**src/rtl/eka_control_fsm.sv**
```systemverilog
// Multi-cycle sequencer for the Eka core: FETCH -> DECODE -> EXEC -> [MEM] -> WB,
// with halt at instruction boundaries and a sticky FAULT on bus timeout or illegal opcode.
module eka_control_fsm #(
    parameter int unsigned ACK_TIMEOUT = 255,
    parameter int unsigned TMO_W       = 8
) (
    input  logic       clk,
    input  logic       reset_n,
    input  logic       halt_req,
    output logic       imem_req,
    input  logic       imem_ack,
    output logic       ir_load,
    input  logic       dec_write_en,
    input  logic       dec_mem_read_en,
    input  logic       dec_mem_write_en,
    input  logic       dec_branch_inst,
    input  logic       dec_jump_inst,
    input  logic       dec_illegal,
    input  logic       branch_taken,
    output logic       dmem_req,
    output logic       dmem_we,
    input  logic       dmem_ack,
    output logic       rf_write_en,
    output logic [1:0] rf_wdata_sel,
    output logic       pc_write_en,
    output logic       pc_sel,
    output logic       retire,
    output logic       halted,
    output logic       fault
);

    typedef enum logic [2:0] {
        S_IDLE,
        S_FETCH,
        S_DECODE,
        S_EXEC,
        S_MEM,
        S_WB,
        S_FAULT
    } state_t;

    localparam logic [1:0]     SEL_ALU   = 2'b00;
    localparam logic [1:0]     SEL_LOAD  = 2'b01;
    localparam logic [1:0]     SEL_PC4   = 2'b10;
    localparam bit             TMO_EN    = (ACK_TIMEOUT != 0);
    localparam logic [TMO_W:0] TMO_LIMIT = (TMO_W+1)'(ACK_TIMEOUT);

    state_t           state, state_nxt;
    logic [TMO_W-1:0] tmo_cnt;
    logic             tmo_expire;

    // The counter holds completed wait cycles, so this fires on the
    // ACK_TIMEOUT-th request cycle that sees no ack.
    assign tmo_expire = TMO_EN && (({1'b0, tmo_cnt} + (TMO_W+1)'(1)) == TMO_LIMIT);

    always_ff @(posedge clk or negedge reset_n) begin
        if (!reset_n) begin
            state <= S_IDLE;
        end else begin
            state <= state_nxt;
        end
    end

    // Any state change clears the counter, which covers entry into FETCH and MEM.
    always_ff @(posedge clk or negedge reset_n) begin
        if (!reset_n) begin
            tmo_cnt <= '0;
        end else if (state_nxt != state) begin
            tmo_cnt <= '0;
        end else if (state == S_FETCH || state == S_MEM) begin
            tmo_cnt <= tmo_cnt + TMO_W'(1);
        end
    end

    always_comb begin
        state_nxt    = state;
        imem_req     = 1'b0;
        ir_load      = 1'b0;
        dmem_req     = 1'b0;
        dmem_we      = 1'b0;
        rf_write_en  = 1'b0;
        rf_wdata_sel = SEL_ALU;
        pc_write_en  = 1'b0;
        pc_sel       = 1'b0;
        retire       = 1'b0;
        halted       = 1'b0;
        fault        = 1'b0;

        case (state)
            S_IDLE: begin
                halted = 1'b1;
                if (!halt_req) state_nxt = S_FETCH;
            end
            S_FETCH: begin
                imem_req = 1'b1;
                if (imem_ack) begin
                    ir_load   = 1'b1;
                    state_nxt = S_DECODE;
                end else if (tmo_expire) begin
                    state_nxt = S_FAULT;
                end
            end
            S_DECODE: begin
                state_nxt = dec_illegal ? S_FAULT : S_EXEC;
            end
            S_EXEC: begin
                state_nxt = (dec_mem_read_en || dec_mem_write_en) ? S_MEM : S_WB;
            end
            S_MEM: begin
                dmem_req = 1'b1;
                dmem_we  = dec_mem_write_en;
                if (dmem_ack) begin
                    state_nxt = S_WB;
                end else if (tmo_expire) begin
                    state_nxt = S_FAULT;
                end
            end
            S_WB: begin
                rf_write_en  = dec_write_en;
                rf_wdata_sel = dec_jump_inst   ? SEL_PC4  :
                               dec_mem_read_en ? SEL_LOAD : SEL_ALU;
                pc_write_en  = 1'b1;
                pc_sel       = dec_jump_inst | (dec_branch_inst & branch_taken);
                retire       = 1'b1;
                state_nxt    = halt_req ? S_IDLE : S_FETCH;
            end
            S_FAULT: begin
                fault = 1'b1;
            end
            default: begin
                state_nxt = S_FAULT;
            end
        endcase
    end

endmodule

```
**config.mk**
```make
export PLATFORM = asap7
export DESIGN_NAME = eka_control_fsm
export DESIGN_NICKNAME = d
export VERILOG_FILES = /design/src/rtl/eka_control_fsm.sv
export SDC_FILE = /design/constraint.sdc
export NUM_CORES = 1
export LEC_CHECK = 0
export BUFFER_PORTS_ARGS = -buffer_cell BUFx2_ASAP7_75t_R
export CAP_MARGIN = 20
export CORE_MARGIN = 1.5
export CORE_UTILIZATION = 45
export CORNER = WC
export CTS_CLUSTER_DIAMETER = 5
export DETAILED_ROUTE_END_ITERATION = 10
export GPL_ROUTABILITY_DRIVEN = 0
export PLACE_DENSITY = 0.7
export SLEW_MARGIN = 20
export SYNTH_ARGS = -nofsm -noshare
export SYNTH_HDL_FRONTEND = slang
export SYNTH_SLANG_ARGS = --single-unit
```
**constraint.sdc**
```tcl
# times in ps, capacitances in fF
create_clock -name clk -period 494 [get_ports clk]
set_input_delay 98.8 -clock clk [delete_from_list [all_inputs] [get_ports clk]]
set_output_delay 98.8 -clock clk [all_outputs]
set_load 0.5 [all_outputs]
```
* After elaboration in Yosys (flattened, before gate mapping)
Cells that the tools add are included.
Storage, ports and cells: flip-flop bits (word level) 11, output and inout port bits 12, word-level logic and storage cells 41
Operators by class: add/subtract/negate cells 2, equality and inequality tests 8, muxes and demuxes 23, bitwise gates (word level) 2, reductions and logical operators 4
Operators with widths (count):
- case mux 3 bit (7 select lines) | 1
- two-way mux 8 bit | 2
- two-way mux 3 bit | 5
- two-way mux 1 bit | 13
- adder 8 x 1 -> 9 bit (second input constant) | 1
- equality test 3 bit (second input constant) | 3
- equality test 9 x 8 -> 1 bit (second input constant) | 1
- adder 8 x 1 -> 8 bit (second input constant) | 1
- equality test 3 x 2 -> 1 bit (second input constant) | 2
- two-way mux 2 bit | 2
- equality test 3 x 1 -> 1 bit (second input constant) | 1
- zero test 3 bit | 1
- != test 3 bit | 1
- logical OR 1 bit | 2
- nonzero test 2 bit | 1
- AND 1 bit | 1
- OR 1 bit | 1

* Longest topological paths before layout
depth after elaboration 7, gate-level depth with buffers 7, depth with buffers taken out 5

* Worst setup path after synthesis
Ideal clock, no wire load.
path type reg-to-reg, from register state[2], to register tmo_cnt[7], library setup time 35.1 ps, arrival time 417.4 ps, path slack 41.5 ps, stages on the path, launching flop included 6, path buffers 0, period minus slack after synthesis 452.5 ps, path through DFFASRHQNx1 XNOR2x1 OR5x1 OR4x2 XOR2x2 AND3x2
Between the ends: cells in the longest elaborated chain, start to end 5, elaborated cells on any way between the ends 16, classes of those cells eq/ne: 7; mux: 6; reduce/logical: 3
Ends and longest elaborated chain:
- start, declared | line 48 | state_t state, state_nxt;
- start signal, assigned | line 60 | state <= state_nxt;
- two-way mux 3 bit | line 99, 114
- two-way mux 3 bit (on tied branches) | line 112, 96
- case mux 3 bit (7 select lines) | line 89 | case (state)
- != test 3 bit | line 68 | end else if (state_nxt != state) begin
- two-way mux 8 bit / nonzero test 2 bit (equally long branches)
- end signal, assigned | line 71 | tmo_cnt <= tmo_cnt + TMO_W'(1);
- end, declared | line 49 | logic [TMO_W-1:0] tmo_cnt;
Parallel ways exist; a longest one is shown, timed or not. A chain may end at the register's enable or synchronous reset.

* Final worst setup path
from register state[0], to output rf_wdata_sel[0]
Between the ends: cells in the longest elaborated chain, start to end 2
Ends and longest elaborated chain:
- equality test 3 bit | line 89
- two-way mux 2 bit | line 89
- end, declared | line 24 | output logic [1:0] rf_wdata_sel,
Every way passes these cells.

==> flow_summary.yaml <==
timing:
  fmax_ghz: 2.12
  clock-skew-final_ps: 3.76
  period_minus_slack_ps: 472
  rsz0062_at_grt: "no"
  fin_crit_sh_pct: 95.6
  slew_violations: 0
  slew_headroom_pct: 74.2
  tightest_slew_ps: 82.5
  whs_ps: 36.9
  setup_tns_ps: 0
  finalSetupViolCount: 0
  finalHoldViolations: 0
clock_tree:
  htree_levels: 1
  ctsHoldBuffers: 0
  path_clk_slew_ps: 33
  clk_root_buffer_cell: "BUFx2"
  cts.sink_count: 11
  clk_latency_ps: 59
  cts_tree: "built"
  cts_buffers: 3
  clockBufferDepth: 2
layout:
  fill_cells: 169
  finalNetCount: 147
  final_cells: 172
  drive_gt1_share_pct: 52.2
  syn2layout_area_growth_pct: 27.3
  diodes: 0
synthesis:
  synth-seq-area-share_pct: 32.6
  netlist_area_um2: 12.8
  ys_ff_latch: 11
  synth-main-ff-cell: "DFFASRHQNx1"
  syn_avg_cell_area_um2: 0.133
  syn_inst: 96
  ys_types: 31
  ys_async_sr_fraction_pct: 100
  yosys_warnings: 1
floorplan:
  floorplan.initialDensity_pct: 47.2
  io_pins: 24
  dieArea_um2: 69.4
  die_w_um: 8.33
  coreArea_um2: 27.1
  num_rows: 19
  chipHeight_um: 8.33
power_and_ir_drop:
  combPwrFrac_pct: 17.3
  power_density_mw_per_mm2: 2200
  clkPwrFrac_pct: 37.5
  leakagePower_nw: 213
  swShare_pct: 31.2
  ir_drop_mv: 1.54
  p_int_w: 0.0000244
  pwr-share-seq_pct: 45.2
  net-switching-power_w: 0.0000112
detailed_routing:
  wl_per_cell_um: 1.56
  drt_iter0_markers: 38
  route.detailed.drc: 0
  ant_nets: 0
  routed_wl_um: 268
  num_vias: 1029
  drtPass1Iterations: 2
  via_per_inst: 5.98
global_routing:
  grt_pass1_vias: 961
  grt_pass1_wl_um: 438
  track_usage_pct: 4.80
  grt_remaining_overflow: 0
  grt_max_degree: 12
run_status:
  status: "completed"
placement:
  portBuffers: 23
  dp.cells: 166
  dp_hpwl_um: 213
flow_run:
  max-cap-violations: 0
critical_path:
  cp_data_arrival_time_ps: 373
  cpPeakStageDelay_ps: 96
  worstPathCellList: "BUFx3 > INVx2 > AND3x1 > AND3x1 > BUFx2"
  critPathRequiredTime_ps: 395
  cp_max_fo: 11
  crit_buf_inv: 3
  crit_top_cell: "AND3x1"
  cpLargestDelayFamily: "buffers and inverters"
  cp-start-kind: "flop"
  path_class: "reg -> out"
  critPathCaptureType: "output pin"
  crit_slowest_cell: "DFFASRHQNx1"
worst_hold_path:
  hold_class: "in -> async"
Yosys cell counts (3+ instances only):
master / count / area share, %
DFFASRHQNx1: 11 / 33
AND2x2: 9 / 6.2
AND3x2: 8 / 6.4
AND3x1: 6 / 4.1
NOR2x1: 6 / 4.1
INVx1: 5 / 1.7
OR4x1: 5 / 4.0
XOR2x2: 5 / 6.3
BUFx2: 4 / 2.3
OR3x1: 4 / 2.7
AO21x1: 3 / 2.1
OA211x2: 3 / 2.7
OAI21x1: 3 / 2.7
placed cells by master (no fill, tap or decap), types with 3 or more instances in the layout:
master,Yosys,routed
BUFx2,4,33
DFFASRHQNx1,11,11
TIEHIx1,1,11
AND2x2,9,9
AND3x2,8,8
AND3x1,6,6
NOR2x1,6,6
OR4x1,5,5
XOR2x2,5,5
INVx1,5,4
OR3x1,4,4
AO21x1,3,3
OA211x2,3,3
OAI21x1,3,3
path summary, 6_finish.rpt:
path / start / end / slack, ps / cells past startpoint
setup / recovery: state[0] / rf_wdata_sel[0] / 22 / 5
hold / removal: reset_n / tmo_cnt[1] / 37 / 1
setup reg to reg: state[2] / tmo_cnt[7] / 38 / 6
hold reg to reg: tmo_cnt[7] / tmo_cnt[7] / 144 / 2
max in group asynchronous: reset_n / tmo_cnt[2] / 433 / 1
min in group clk: dec_illegal / state[2] / 84 / 2
power by group through the flow:
stage,logic [W],clock network (W),registers (W)
detailed placement,0.00000616,0,0.0000166
global route,0.00000651,0.0000139,0.0000163
floorplan,0.00000411,0,0.0000163
global placement,0.00000605,0,0.0000165
finish,0.00000619,0.0000134,0.0000162
CTS,0.00000618,0.0000133,0.0000162
through the flow:
step / setup WS [ps] / power, W / instance area, um2 / utilization [%]
5_1_grt: 12.4 / 0.0000367 / 16.3 / 60.0
6_report: 21.7 / 0.0000358 / 16.3 / 60.0
4_1_cts: 0.103 / 0.0000357 / 16.1 / 59.5
2_1_floorplan: 41.5 / 0.0000204 / 13.2 / -
3_3_place_gp: 45.1 / 0.0000226 / 15.8 / 58.3
3_5_place_dp: 40.3 / 0.0000227 / 15.8 / 58.3
registers in the layout, summed over array words and instances (netlist names):
register / flops
tmo_cnt: 8
state: 3
final cells by class:
type	count	area [um2]	area share (%)
Multi-Input combinational cell	71	7.67	47.0
Timing Repair Buffer	31	2.29	14.0
Tie cell	11	0.481	2.95
Sequential cell	11	4.17	25.6
Inverter	6	0.292	1.79
Tap cell	38	1.11	6.80
Clock buffer	4	0.292	1.79
layer usage:
layer,vias up,global-route usage (%),wire length (um)
M2,552,11.0,100
M5,0,2.12,13
M1,403,-,-
M4,18,0.954,22
M7,-,0,0
M3,56,9.29,131
M6,0,0,0
worst reg2reg max path, stage delays in order (launching register included):
cell	delay, ps
DFFASRHQNx1	97
BUFx2	41
XNOR2x1	40
OR5x1	87
OR4x2	75
XOR2x2	52
AND3x2	40
cells by family (layout without fill, tap and decap cells):
family                 Yosys count  after routing  synth area share (%)
AND/OR/NAND/NOR                 47             47                  35.0
AO/OA/AOI/OAI                   17             17                  16.1
buffers and inverters           13             41                  7.18
flip-flops                      11             11                  32.6
XOR/XNOR                         7              7                  8.88
other                            1             11                 0.342
timing repair:
item                       in CTS  in global routing
gates resized for setup         2                  1
setup buffers                   0                  2
setup endpoints to repair       4                  4
Note: power is estimated with default switching activity, not from simulation.
